--- src/rtl/memory_stage_pkg.sv ---
// -----------------------------------------------------------------------------
// memory_stage_pkg
// Shared types for the memory pipeline stage:
//   - word/address/strobe widths and the access-size encoding (msize_t)
//   - data-bus request/response bundles (dbus_req_t / dbus_resp_t)
//   - execute -> memory and memory -> writeback pipeline bundles
//   - memory-stage FSM state encoding and an alignment helper
// -----------------------------------------------------------------------------
package memory_stage_pkg;

    typedef logic [63:0] word_t;
    typedef logic [63:0] addr_t;
    typedef logic [7:0]  strobe_t;

    // Access size: number of bytes is 1 << msize.
    typedef enum logic [1:0] {
        MSIZE1 = 2'd0,
        MSIZE2 = 2'd1,
        MSIZE4 = 2'd2,
        MSIZE8 = 2'd3
    } msize_t;

    typedef struct packed {
        logic   regwrite;
        logic   memread;
        logic   memwrite;
        msize_t memsize;
        logic   memsext;
    } control_t;

    typedef struct packed {
        logic        valid;
        addr_t       pc;
        logic [31:0] raw_instr;
        logic [4:0]  dst;
        control_t    ctl;
        word_t       aluout;   // effective address for memory ops, result otherwise
        word_t       memwd;    // store data, right-aligned
    } execute_data_t;

    typedef struct packed {
        logic    valid;
        addr_t   addr;
        msize_t  size;
        strobe_t strobe;
        word_t   data;
    } dbus_req_t;

    typedef struct packed {
        logic  addr_ok;
        logic  data_ok;
        word_t data;
    } dbus_resp_t;

    typedef struct packed {
        logic        valid;
        addr_t       pc;
        logic [31:0] raw_instr;
        logic [4:0]  dst;
        control_t    ctl;
        word_t       result;
        logic        misalign;
    } memory_data_t;

    typedef enum logic {
        ST_IDLE = 1'b0,
        ST_BUSY = 1'b1
    } mem_state_e;

    // An access is aligned when the low address bits below its size are zero.
    function automatic logic is_aligned(input logic [2:0] offset, input msize_t size);
        logic ok;
        unique case (size)
            MSIZE1:  ok = 1'b1;
            MSIZE2:  ok = (offset[0] == 1'b0);
            MSIZE4:  ok = (offset[1:0] == 2'b00);
            default: ok = (offset == 3'b000);
        endcase
        return ok;
    endfunction

endpackage

--- src/rtl/memory_stage_mem_format.sv ---
// -----------------------------------------------------------------------------
// memory_stage_mem_format
// Purely combinational byte-lane formatter for the data bus.
//   offset       in  byte offset of the access within the 64-bit word
//   size         in  access size
//   sext         in  sign-extend loaded data (else zero-extend)
//   store_data   in  right-aligned store data
//   load_data    in  raw 64-bit word returned by the bus
//   store_lane   out store data shifted into the addressed byte lanes
//   store_strobe out byte enables for the addressed lanes
//   load_result  out loaded value shifted down, truncated and extended
// -----------------------------------------------------------------------------
module memory_stage_mem_format
    import memory_stage_pkg::*;
(
    input  logic [2:0] offset,
    input  msize_t     size,
    input  logic       sext,
    input  word_t      store_data,
    input  word_t      load_data,
    output word_t      store_lane,
    output strobe_t    store_strobe,
    output word_t      load_result
);

    strobe_t strobe_base;
    word_t   load_shifted;

    // NOTE: every output of a combinational block gets a value on every path
    // (defaults first); a missed branch would otherwise infer a latch.
    always_comb begin
        strobe_base  = 8'h00;
        store_lane   = store_data << {offset, 3'b000};
        load_shifted = load_data >> {offset, 3'b000};
        load_result  = '0;

        unique case (size)
            MSIZE1: begin
                strobe_base = 8'h01;
                load_result = {{56{sext & load_shifted[7]}}, load_shifted[7:0]};
            end
            MSIZE2: begin
                strobe_base = 8'h03;
                load_result = {{48{sext & load_shifted[15]}}, load_shifted[15:0]};
            end
            MSIZE4: begin
                strobe_base = 8'h0F;
                load_result = {{32{sext & load_shifted[31]}}, load_shifted[31:0]};
            end
            default: begin
                strobe_base = 8'hFF;
                load_result = load_shifted;
            end
        endcase

        store_strobe = strobe_base << offset;
    end

endmodule

--- src/rtl/memory_stage.sv ---
// -----------------------------------------------------------------------------
// memory_stage
// Pipeline stage after execute: issues loads/stores on the data bus, stalls
// upstream while an access is outstanding, and registers the result bundle
// for writeback.
//   clk     in  clock
//   reset   in  asynchronous, active-high reset
//   dataE   in  execute bundle (held stable by upstream while stallM=1)
//   dreq    out data-bus request (combinational from dataE)
//   dresp   in  data-bus response; data_ok marks completion
//   dataM   out registered memory bundle for writeback
//   stallM  out high while an aligned access has not yet seen data_ok
// -----------------------------------------------------------------------------
module memory_stage
    import memory_stage_pkg::*;
(
    input  logic          clk,
    input  logic          reset,
    input  execute_data_t dataE,
    output dbus_req_t     dreq,
    input  dbus_resp_t    dresp,
    output memory_data_t  dataM,
    output logic          stallM
);

    mem_state_e   state_q, state_d;
    memory_data_t data_m_q, data_m_d;

    logic       mem_op;
    logic       aligned;
    logic       access;
    logic [2:0] offset;
    word_t      store_lane;
    strobe_t    store_strobe;
    word_t      load_result;

    // addr_ok only acknowledges the address phase; completion is data_ok.
    logic unused_addr_ok;
    assign unused_addr_ok = dresp.addr_ok;

    // ------------------------------------------------------------------
    // Access decode
    // ------------------------------------------------------------------
    assign offset  = dataE.aluout[2:0];
    assign mem_op  = dataE.valid & (dataE.ctl.memread | dataE.ctl.memwrite);
    assign aligned = is_aligned(offset, dataE.ctl.memsize);
    // Reset gates the request directly so the bus sees valid drop at once,
    // even if upstream has not yet flushed dataE.
    assign access  = mem_op & aligned & ~reset;

    memory_stage_mem_format u_mem_format (
        .offset       (offset),
        .size         (dataE.ctl.memsize),
        .sext         (dataE.ctl.memsext),
        .store_data   (dataE.memwd),
        .load_data    (dresp.data),
        .store_lane   (store_lane),
        .store_strobe (store_strobe),
        .load_result  (load_result)
    );

    // ------------------------------------------------------------------
    // FSM: state register
    // ------------------------------------------------------------------
    // NOTE: sequential state uses non-blocking assignments so every flop
    // samples pre-edge values regardless of block ordering.
    always_ff @(posedge clk or posedge reset) begin
        if (reset) begin
            state_q <= ST_IDLE;
        end else begin
            state_q <= state_d;
        end
    end

    // ------------------------------------------------------------------
    // FSM: next state
    // ------------------------------------------------------------------
    always_comb begin
        state_d = state_q;
        unique case (state_q)
            ST_IDLE: begin
                // Same-cycle data_ok completes without leaving IDLE.
                if (access && !dresp.data_ok) begin
                    state_d = ST_BUSY;
                end
            end
            ST_BUSY: begin
                // Upstream holds the op, so losing it here means it was
                // flushed; either way there is nothing left to wait for.
                if (dresp.data_ok || !access) begin
                    state_d = ST_IDLE;
                end
            end
            default: state_d = ST_IDLE;
        endcase
    end

    // ------------------------------------------------------------------
    // FSM: outputs
    // The request is rebuilt every cycle from the held dataE, which keeps
    // it bit-identical in BUSY without a separate request register.
    // ------------------------------------------------------------------
    always_comb begin
        dreq   = '0;
        stallM = 1'b0;
        if (access) begin
            dreq.valid = 1'b1;
            dreq.addr  = dataE.aluout;
            dreq.size  = dataE.ctl.memsize;
            if (dataE.ctl.memwrite) begin
                dreq.strobe = store_strobe;
                dreq.data   = store_lane;
            end
            stallM = ~dresp.data_ok;
        end
    end

    // ------------------------------------------------------------------
    // Writeback bundle register; a stall loads a bubble.
    // ------------------------------------------------------------------
    always_comb begin
        data_m_d = '0;
        if (!stallM) begin
            data_m_d.valid     = dataE.valid;
            data_m_d.pc        = dataE.pc;
            data_m_d.raw_instr = dataE.raw_instr;
            data_m_d.dst       = dataE.dst;
            data_m_d.ctl       = dataE.ctl;
            data_m_d.misalign  = mem_op & ~aligned;
            data_m_d.result    = (mem_op && aligned && dataE.ctl.memread)
                                 ? load_result : dataE.aluout;
        end
    end

    always_ff @(posedge clk or posedge reset) begin
        if (reset) begin
            data_m_q <= '0;
        end else begin
            data_m_q <= data_m_d;
        end
    end

    assign dataM = data_m_q;

endmodule

--- config.mk ---
export PLATFORM = ihp-sg13g2
export DESIGN_NAME = memory_stage
export DESIGN_NICKNAME = d
export VERILOG_FILES = /design/src/rtl/memory_stage_pkg.sv /design/src/rtl/memory_stage_mem_format.sv /design/src/rtl/memory_stage.sv
export SDC_FILE = /design/constraint.sdc
export NUM_CORES = 1
export LEC_CHECK = 0
export BUFFER_PORTS_ARGS = -buffer_cell sg13g2_buf_2
export CORE_MARGIN = 20
export CORE_UTILIZATION = 25
export DETAILED_ROUTE_END_ITERATION = 8
export PLACE_DENSITY = 0.53
export SLEW_MARGIN = 20
export SYNTH_ARGS = -nofsm -noshare
export SYNTH_HDL_FRONTEND = slang
export SYNTH_SLANG_ARGS = --single-unit
--- constraint.sdc ---
create_clock -name clk -period 4 [get_ports clk]
set_input_delay 0 -clock clk [delete_from_list [all_inputs] [get_ports clk]]
set_output_delay 0 -clock clk [all_outputs]
set_load 0.05 [all_outputs]
# Word-level counts from Yosys, hierarchy flattened
# Cells that the tools add are included.
[op_classes] n_reduce_logical=5 n_shift=3 n_eq_ne=2 mux=8 bitwise_logic=12
[op_table] cell="$pmux W64 S3" count=1
[op_table] cell="$mux W173" count=1
[op_table] cell="$mux W139" count=1
[op_table] cell="$mux W72" count=1
[op_table] cell="$mux W64" count=1
[op_table] cell="$shl A64 B6 Y64" count=1
[op_table] cell="$shr A64 B6 Y64" count=1
[op_table] cell="$pmux W8 S3" count=1
[op_table] cell="$shl A8 B3 Y8" count=1
[op_table] cell="$and A1 B1 Y1" count=7
[op_table] cell="$logic_not A2 Y1" count=2
[op_table] cell="$not A1 Y1" count=4
[op_table] cell="$logic_not A3 Y1" count=1
[op_table] cell="$pmux W1 S3" count=1
[op_table] cell="$eq A2 B1 Y1 const B" count=1
[op_table] cell="$eq A2 B2 Y1 const B" count=1
[op_table] cell="$logic_and A1 B1 Y1" count=2
[op_table] cell="$mux W1" count=1
[op_table] cell="$or A1 B1 Y1" count=1
[word_totals] ff_bits=173 output_inout_bits=313 inputBits=304

# Logic depth before layout (Yosys ltp)
# Gate-level depths: netlist of the first run.
[logic_depth] word_depth=6 mapped_depth=10

# By module
# Synthesis of the first run repeated with hierarchy kept, for this count alone.
[hier_totals] hier_cells=1195 hier_area_um2=19777.8
[by_module_without_submodules] module="memory_stage" n_inst=1 cells_per_inst=678 area_each_um2=13134.4
[by_module_without_submodules] module="memory_stage_mem_format" n_inst=1 cells_per_inst=517 area_each_um2=6643.4

# Worst setup path after synthesis of the first run
# No wires, ideal clock.
[synth_timing] path_type="input -> output" from="in dataE[129] (netlist name)" to="out dreq[0] (netlist name)" cell_stages=8 required_ns=4.000 arrival_ns=1.289 slack_ns=2.711 cell_sequence="buf_4 or2_1 buf_4 a22oi_1 nand4_1 buf_4 nor3_2 and2_1"
[synth_rtl] item="from (decl)" line_no="memory_stage.sv:19" text="input execute_data_t dataE,"
[synth_rtl] item="to (decl)" line_no="memory_stage.sv:20" text="output dbus_req_t dreq,"

==> metrics, run 1 <==
vias in the first global route=12,600; Slew @ Worst Pin=0.584 ns; clk slew on worst S/H paths=0.03 ns; Max Slew Vio Count=0; max-fanout violation count=1; register area share after synthesis=44.6%; max incr delay on CP=0.54 ns; Cell Rows=72; initial antenna violation count=0; peak supply drop=5.23 mV; clock sink count=173; Max clock buf depth=3; commonest cells after routing, fill and taps aside=buf_2 (617), and2_1 (224), dlygate4sd3_1 (182); Tmin final=2.26 ns; period utilisation layout=56.6%; Core Box Area=0.0749 mm2; initial core utilization=25.4%; Antenna Nets Post-Route=0; most frequent CP cell=buf_1; largest net degree at the start of global routing=17; Yosys top cell by area=dfrbpq_1; worst hold slack=0.0143 ns; ant diodes=0; Clock Tree Root=buf_8; Max-slew headroom=76.7%; Final setup viols=0; Yosys warning count=1; pwr/cell area=181 mW/mm2; setup TNS=0 ns; global route overflow=0; Vias=12,300; first-pass GRT wire length=115 mm; Leak=3.09 uW; routed length on Metal2=40.6 mm; Placer Congestion=0.631; top_reg_cell synth=dfrbpq_1; Total GRT Usage=10.7%; synthesized area per cell=17.0 um2; area delta synth->final=54.5%; RSZ-0062 raised after global routing=no; Hold Crit Class=in -> reg; Final Routed Wirelength=85.9 mm; Mapped Cells=1,120; hold_buf cts=182; area share of the largest cell type after synthesis=44.6%; CTS tree=done; Crit Path Max Fanout=8; Worst path slowest cell=nor2b_1; first-iteration detailed-routing DRC count=829; count of input and output buffers=615; Metal3 routed WL=41.7 mm; Layout Nets=2,333; top post-synthesis cells by area=dfrbpq_1 (45%), and2_1 (11%), mux4_1 (8.2%); Tapcells=0; status=finished, violations left; mapped cell area=0.0190 mm2; overall die area=0.0996 mm2; Distinct cells, synth=27; layout cell share with drive strength beyond 1=32.8%; failing checks=fanout limit; io pins=617; WP data arrival=2.26 ns; First-pass DRT Iterations=4; startpoint types=primary input; number of flip-flops in the largest register=173; Max-cap violations=0; FMAX=442 MHz; WL Metal4=3.58 mm; Critical Path End Type=primary output; H-tree depth=5; total CTS buffers=49; Crit path required time=4.00 ns; Final Hold Violating Endpoints=0; worst-path cell chain=buf_2, buf_1, a21o_1, a221oi_1, nor2b_1, buf_1, buf_1, buf_1, buf_1, and2_1, buf_2; register bit count reported by yosys=173; DR WL/cell=42.1 um; Vias/cell=6.05; DRC violations left=0; die height=316 um; post-CTS setup buffer count=0; critical path class=in -> out; CTS resizes=0; dpl hpwl=70.3 mm; Syn Nets=1,424; commonest non-fill, non-tap cell in the layout=buf_2; Die X=316 um
worst paths after layout:
| check | from | endpoint | slack, ns | depth (start not counted) |
|---|---|---|---|---|
| worst max-delay path | dataE[129] | dreq[116] | 1.74 | 11 |
| worst min-delay path | dresp[64] | dataM[1] | 0.01 | 3 |
| max in group asynchronous | reset | dataM[130] | 2.86 | 6 |
| min in group asynchronous | reset | dataM[69] | 0.32 | 3 |
power breakdown:
part / total, uW / switching, uW / internal (uW)
Clock: 1780 / 584 / 1200
Sequential: 2450 / 23.2 / 2420
Combinational: 1090 / 646 / 446
critical path, delay by kind of cell:
| kind | cells | cell delay (ns) |
|---|---|---|
| AOI/OAI and AO/OA | 2 | 0.40 |
| and+or+nand+nor | 2 | 0.66 |
| buffers and inverters | 7 | 1.21 |
synthesized netlist by cell type (2+ instances only):
master and count:
mux2_1 70, nand2b_1 3, buf_1 58, nand2_1 48, buf_2 44, a22oi_1 45, o21ai_1 91, buf_8 2
nand3_1 9, and2_1 224, buf_4 16, nor3_1 6, dfrbpq_1 173, nor2_1 71, a221oi_1 41, inv_1 10
a21oi_1 127, and3_1 2, nor2b_1 32, mux4_1 41
per-layer routing:
layer,GRT usage [%],part of all wire [%]
Metal2,24.7,47
Metal5,0,0
Metal4,0.707,4.2
Metal3,18.1,49
cell type report:
type	instances	area [um2]
repair buffers	978	9870
clock inverters	13	70.8
clock buffers	49	1500
multi-input cells	817	9360
fillers	4662	45500
flip-flops and latches	173	8480
inverters	10	54.4
stage by stage:
step / power [uW] / util, % / std cells / instance area (um2) / worst slack, ns
detailed placement: 3420 / 33.1 / 1796 / 24800 / 1.67
finish: 5320 / 39.2 / 2040 / 29300 / 1.74
global route: 5480 / 39.2 / 2040 / 29300 / 1.50
global placement: 3420 / 33.1 / 1796 / 24800 / 1.71
floorplan: 3060 / - / 1120 / 19000 / 0.852
CTS: 5320 / 39.2 / 2040 / 29300 / 1.73
logic make-up (layout without fill, tap and decap cells):
kind of cell           count (synthesis)  in the layout  synth area share [%]
AND/OR/NAND/NOR                      401            401                  18.2
AO/OA/AOI/OAI                        305            305                  16.2
buffers and inverters                130           1050                  6.08
flip-flops                           173            173                  44.6
multiplexers                         111            111                  14.9
Power figures use the tool's default switching activity.
==> run 2: changes to the inputs <==
--- a/config.mk
+++ b/config.mk
@@ -5,6 +5,7 @@
 export SDC_FILE = /design/constraint.sdc
 export NUM_CORES = 1
 export LEC_CHECK = 0
+export ABC_AREA = 1
 export BUFFER_PORTS_ARGS = -buffer_cell sg13g2_buf_2
 export CORE_MARGIN = 20
 export CORE_UTILIZATION = 25
==> constraint.sdc (replaced) <==
create_clock -name clk -period 2.28 [get_ports clk]
set_input_delay 0 -clock clk [delete_from_list [all_inputs] [get_ports clk]]
set_output_delay 0 -clock clk [all_outputs]
set_load 0.05 [all_outputs]
==> run 2 against run 1 <==
- the flow still finishes with violations (fanout limit)
- via count up 3.4%
- sequential cell count unchanged
- global-route usage up 0.34 points
- clock-buffer cell count unchanged
- sequential share of layout area up 0.30 points
- cell area down 1.0%
- total power up 73%
==> metrics, run 2 <==
Worst path slowest cell=dlygate4sd3_1 (was nor2b_1); worst-path cell chain=dlygate4sd3_1, buf_2, buf_1, buf_1, buf_2, buf_1, buf_1, buf_2, mux2_1, a21oi_1, o21ai_1, a21oi_1, nor2_1, dlygate4sd3_1 (was buf_2, buf_1, a21o_1, a221oi_1, nor2b_1, buf_1, buf_1, buf_1, buf_1, and2_1, buf_2); Crit Path Max Fanout=8 (unchanged); FMAX=467 MHz; commonest cells after routing, fill and taps aside=buf_2 (630), dlygate4sd3_1 (185), nor2b_1 (176) (was buf_2 (617), and2_1 (224), dlygate4sd3_1 (182)); most frequent CP cell=buf_1 (unchanged); worst hold stages=4 (was 3); Leak=2.94 uW (was 3.09 uW); synthesized area per cell=14.0 um2 (was 17.0 um2); register area share after synthesis=46.1% (was 44.6%); WP data arrival=2.39 ns (was 2.26 ns); Logic pwr share=19.5% (was 20.5%); placed cell areas=0.0244 mm2 (was 0.0248 mm2); part of the power in registers=46.5% (was 46.0%); setup TNS=0 ns (unchanged); Placer Congestion=0.647 (was 0.631); global route overflow=0 (unchanged); Crit path required time=2.53 ns (was 4.00 ns); Levels on crit path=14 (was 11); post-CTS setup buffer count=0 (unchanged); top_reg_cell synth=dfrbpq_1 (unchanged); initial core utilization=25.3% (was 25.4%); ant diodes=0 (unchanged); Tapcells=0 (unchanged); count leader, synth=nor2b_1 (was and2_1); Tmin final=2.14 ns; Core Box Area=0.0727 mm2 (was 0.0749 mm2); number of flip-flops in the largest register=173 (unchanged); clock power share=34.1% (was 33.5%); switch share=23.7% (was 23.5%); Final Routed Wirelength=84.8 mm (was 85.9 mm); Vias=12,800 (was 12,300); die height=311 um (was 316 um); Final setup viols=0 (unchanged); max-fanout violation count=1 (unchanged); overall die area=0.0968 mm2 (was 0.0996 mm2); dpl hpwl=68.9 mm (was 70.3 mm); clock sink count=173 (unchanged); vias in the first global route=13,100 (was 12,600); DR WL/cell=37.7 um (was 42.1 um); DRC violations left=0 (unchanged); Mapped Cells=1,310 (was 1,120); Slew @ Worst Pin=0.347 ns (was 0.584 ns); period utilisation layout=93.9%; area share of the largest cell type after synthesis=46.1% (was 44.6%); Max-slew headroom=86.2% (was 76.7%); dpl cells=2,003 (was 1,796); Antenna Nets Post-Route=0 (unchanged); status=finished, violations left (unchanged); sw power=2190 uW (was 1250 uW); final non-filler cell total=2,250 (was 2,040); Clock Tree Root=buf_8 (unchanged); Max-cap violations=0 (unchanged); FILL cells=4,630 (was 4,662); pwr/cell area=318 mW/mm2 (was 181 mW/mm2); top post-synthesis cells by area=dfrbpq_1 (46%), nor2b_1 (8.7%), nor2_1 (6.9%) (was dfrbpq_1 (45%), and2_1 (11%), mux4_1 (8.2%)); first-pass GRT wire length=116 mm (was 115 mm); clk slew on worst S/H paths=0.03 ns (about the same); most instantiated cells after synthesis=nor2b_1 (177), nor2_1 (174), dfrbpq_1 (173), a21oi_1 (132), nand2_1 (131) (was and2_1 (224), dfrbpq_1 (173), a21oi_1 (127), o21ai_1 (91), nor2_1 (71)); Final Total Pwr=9240 uW (was 5320 uW); CP Buf/Inv Count=9 (was 7); RSZ-0062 raised after global routing=no (unchanged); Worst path top cell family by delay=buffers and inverters (unchanged); register bit count reported by yosys=173 (unchanged); first-iteration detailed-routing DRC count=760 (was 829); Max clock buf depth=3 (unchanged); startpoint types=primary input (unchanged); mapped cell area=0.0184 mm2 (was 0.0190 mm2); Cell Rows=71 (was 72); internal power=7050 uW (was 4070 uW); Hold Crit Class=in -> reg (unchanged); count of input and output buffers=615 (unchanged); io pins=617 (unchanged); CTS tree=done (unchanged); peak supply drop=6.92 mV (was 5.23 mV); total CTS buffers=49 (unchanged); critical path class=in -> reg (was in -> out); commonest non-fill, non-tap cell in the layout=buf_2 (unchanged); area delta synth->final=58.0% (was 54.5%); Max Slew Vio Count=0 (unchanged); Total GRT Usage=11.0% (was 10.7%); Final Hold Violating Endpoints=0 (unchanged); Die X=311 um (was 316 um); failing checks=fanout limit (unchanged); Layout Nets=2,543 (was 2,333); max incr delay on CP=0.38 ns (was 0.54 ns); Yosys top cell by area=dfrbpq_1 (unchanged); final instance area=0.0290 mm2 (was 0.0293 mm2); initial antenna violation count=0 (unchanged); Vias/cell=5.67 (was 6.05); layout cell share with drive strength beyond 1=31.6% (was 32.8%); Critical Path End Type=flop (was primary output); Yosys warning count=1 (unchanged); Syn Nets=1,614 (was 1,424); First-pass DRT Iterations=4 (unchanged); largest net degree at the start of global routing=17 (unchanged); Distinct cells, synth=27 (unchanged); H-tree depth=5 (unchanged)
[run 2: cell types whose count changed after synthesis, sizes merged, moves of 15 or more]
cell | previous run | this run
a221oi | 41 | 26
nor2b | 32 | 177
and2 | 224 | 8
inv | 10 | 91
nor3 | 7 | 51
nor2 | 72 | 184
mux2 | 70 | 20
o21ai | 91 | 121
nand2b | 3 | 20
nand2 | 48 | 136
mux4 | 41 | 0
[run 2: logic make-up (layout without fill, tap and decap cells)]
| group | after synthesis | count (layout) | synth area share, % |
|---|---|---|---|
| simple gates | 600 | 600 | 26.9 |
| compound gates | 314 | 314 | 16.6 |
| buf+inv | 203 | 1143 | 8.38 |
| flops | 173 | 173 | 46.1 |
| mux | 20 | 20 | 1.97 |
[run 2: power by group through the flow]
stage	Combinational, uW	Sequential [uW]	Clock, uW
detailed placement	1560	4320	0
global route	1910	4300	3300
floorplan	560	4690	0
global placement	1560	4310	0
CTS	1780	4290	3160
finish	1800	4290	3140
[run 2: per-layer routing]
metal / GRT usage (%) / wire, um / up-vias
Metal3: 18.9 / 41000 / 376
Metal1: - / - / 6304
Metal2: 25.4 / 40800 / 6082
Metal4: 0.511 / 2920 / 4
Metal5: 0 / 64 / -
[run 2: repair_timing]
| item | CTS | global route |
|---|---|---|
| setup endpoints to repair | 0 | 6 |
| gates resized for setup | 0 | 5 |
| hold endpoints to repair | 172 | 0 |
| hold buffers | 185 | 0 |
[run 2: through the flow]
step	worst slack [ns]	util [%]	hold slack, ns
after floorplan	0.576	-	0.0900
after global placement	0.437	33.6	0.153
after detailed placement	0.424	33.6	0.154
after CTS	0.0689	40.0	0.00129
after global routing	0.0133	40.0	0.0000467
final	0.140	40.0	0.0147
[run 2: layout make-up]
cell class | count | area [um2] | share of cell area (%)
Timing Repair Buffer | 990 | 10100 | 34.8
Inverter | 91 | 523 | 1.80
Clock inverter | 13 | 70.8 | 0.244
Sequential cell | 173 | 8480 | 29.2
Multi-Input combinational cell | 934 | 8370 | 28.8
Clock buffer | 49 | 1500 | 5.18
[run 2: final timing paths]
check                      startpoint    endpoint  slack [ns]
worst max-delay path        dataE[64]    dataM[4]        0.14
worst min-delay path        dresp[58]   dataM[59]        0.01
max in group asynchronous       reset  dataM[150]        1.55
min in group asynchronous       reset   dataM[63]        0.09
==> run 3: changes to the inputs <==
--- a/config.mk
+++ b/config.mk
@@ -6,11 +6,12 @@
 export NUM_CORES = 1
 export LEC_CHECK = 0
 export ABC_AREA = 1
+export ABC_CLOCK_PERIOD_IN_PS = 2280
 export BUFFER_PORTS_ARGS = -buffer_cell sg13g2_buf_2
 export CORE_MARGIN = 20
 export CORE_UTILIZATION = 25
 export DETAILED_ROUTE_END_ITERATION = 8
-export PLACE_DENSITY = 0.53
+export PLACE_DENSITY_LB_ADDON = 0.3
 export SLEW_MARGIN = 20
 export SYNTH_ARGS = -nofsm -noshare
 export SYNTH_HDL_FRONTEND = slang
==> run 3 against run 2 <==
- the flow still finishes with violations (fanout limit)
- sequential power about the same
- sequential cell count unchanged
- final cell count up 0.36%
- worst hold slack better by 0.021 ns
- critical endpoint is now dreq[60]
- largest power group unchanged
- highest routed layer unchanged
==> metrics, run 3 (synthesis gave the netlist of run 2 again) <==
Max-cap violations=0 (unchanged); initial antenna violation count=0 (unchanged); Vias=12,800 (about the same); Cell Rows=71 (unchanged); initial core utilization=25.3% (unchanged); period utilisation layout=93.1% (was 93.9%); Crit Path Max Fanout=8 (unchanged); number of flip-flops in the largest register=173 (unchanged); clk slew on worst S/H paths=0.03 ns (about the same); commonest non-fill, non-tap cell in the layout=buf_2 (unchanged); startpoint types=primary input (unchanged); worst hold slack=0.0352 ns (was 0.0147 ns); Antenna Nets Post-Route=0 (unchanged); pwr/cell area=318 mW/mm2 (about the same); Worst path slowest cell=dlygate4sd3_1 (unchanged); count of input and output buffers=615 (unchanged); Max clock buf depth=3 (unchanged); failing checks=fanout limit (unchanged); Vias/cell=5.67 (about the same); Tapcells=0 (unchanged); Die X=311 um (unchanged); post-CTS setup buffer count=0 (unchanged); largest net degree at the start of global routing=17 (unchanged); Slew @ Worst Pin=0.496 ns (was 0.347 ns); final core utilization=40.0% (about the same); critical path class=in -> out (was in -> reg); worst-path cell chain=dlygate4sd3_1, buf_2, buf_1, buf_1, buf_1, buf_2, buf_1, buf_1, buf_1, a221oi_1, a221oi_1, buf_2 (was dlygate4sd3_1, buf_2, buf_1, buf_1, buf_2, buf_1, buf_1, buf_2, mux2_1, a21oi_1, o21ai_1, a21oi_1, nor2_1, dlygate4sd3_1); Max-slew headroom=80.2% (was 86.2%); vias in the first global route=13,000 (was 13,100); Final setup viols=0 (unchanged); Crit path required time=2.28 ns (was 2.53 ns); First-pass DRT Iterations=5 (was 4); Hold Crit Class=in -> reg (unchanged); CTS tree=done (unchanged); overall die area=0.0968 mm2 (unchanged); RSZ-0062 raised after global routing=no (unchanged); peak supply drop=9.27 mV (was 6.92 mV); dpl hpwl=67.6 mm (was 68.9 mm); Clock Tree Root=buf_8 (unchanged); Leak=2.95 uW (was 2.94 uW); DRC violations left=0 (unchanged); DR WL/cell=37.0 um (was 37.7 um); Critical Path End Type=primary output (was flop); first-iteration detailed-routing DRC count=794 (was 760); WP data arrival=2.12 ns (was 2.39 ns); max-fanout violation count=1 (unchanged); setup TNS=0 ns (unchanged); Placer Congestion=0.647 (about the same); Total GRT Usage=10.9% (was 11.0%); FILL cells=4,568 (was 4,630); status=finished, violations left (unchanged); most frequent CP cell=buf_1 (unchanged); global route overflow=0 (unchanged); area delta synth->final=58.2% (was 58.0%); Tmin final=2.12 ns (was 2.14 ns); first-pass GRT wire length=116 mm (about the same); commonest cells after routing, fill and taps aside=buf_2 (623), dlygate4sd3_1 (192), buf_1 (182) (was buf_2 (630), dlygate4sd3_1 (185), nor2b_1 (176)); io pins=617 (unchanged); Final Routed Wirelength=83.5 mm (was 84.8 mm); Max Slew Vio Count=0 (unchanged); layout cell share with drive strength beyond 1=31.0% (was 31.6%); Core Box Area=0.0727 mm2 (unchanged); max incr delay on CP=0.36 ns (was 0.38 ns); Layout Nets=2,551 (was 2,543); total CTS buffers=49 (unchanged); die height=311 um (unchanged); ant diodes=0 (unchanged); FMAX=471 MHz (was 467 MHz); H-tree depth=5 (unchanged); clock sink count=173 (unchanged); Final Hold Violating Endpoints=0 (unchanged)
-- run 3: changes by cell type in the layout (fill, tap and decap cells not counted), moves of 4 or more --
cell and delta:
buf_2 -7, buf_8 -4, dlygate4sd3_1 +7, buf_1 +13
-- run 3: layout make-up --
| class | instances | area [um2] | area share, % |
|---|---|---|---|
| repair buffers | 998 | 10100 | 34.8 |
| clock buffers | 49 | 1500 | 5.17 |
| multi-input cells | 934 | 8370 | 28.8 |
| clock inverters | 13 | 70.8 | 0.243 |
| flip-flops and latches | 173 | 8480 | 29.1 |
| inverters | 91 | 524 | 1.80 |
-- run 3: what timing repair did --
action	CTS	global route
hold buffers	191	1
endpoints found under the hold margin	173	7
resized for setup	0	5
endpoints found under the setup margin	0	19
-- run 3: per-stage QoR --
| step | cells | total power, uW | cell area (um2) | setup WS, ns |
|---|---|---|---|---|
| floorplan | 1310 | 5250 | 18400 | 0.576 |
| global placement | 2003 | 5870 | 24300 | 0.435 |
| detailed placement | 2004 | 5880 | 24400 | 0.402 |
| CTS | 2257 | 9220 | 29100 | 0.0821 |
| global route | 2258 | 9510 | 29100 | 0.0162 |
| finish | 2258 | 9240 | 29100 | 0.157 |
-- run 3: worst max-delay path: cells and delay by family --
kind | cells | cell delay, ns
buf+inv | 10 | 1.86
compound gates | 2 | 0.27
-- run 3: power by group --
part	total (uW)	internal [uW]	switching [uW]
combinational	1810	697	1110
clock	3140	2100	1030
sequential	4290	4250	40.4
total	9240	7050	2180
-- run 3: layer usage --
| metal | track usage [%] | wire length (um) |
|---|---|---|
| Metal2 | 25.1 | 40000 |
| Metal3 | 18.9 | 41000 |
| Metal4 | 0.197 | 2490 |
| Metal5 | 0.0140 | 48 |
-- run 3: path summary, 6_finish.rpt --
path | startpoint | endpoint | slack (ns) | cells past startpoint
hold / removal | dresp[56] | dataM[25] | 0.04 | 5
min in group asynchronous | reset | dataM[54] | 0.35 | 3
max in group asynchronous | reset | dataM[140] | 1.20 | 6
setup / recovery | dataE[66] | dreq[60] | 0.16 | 12
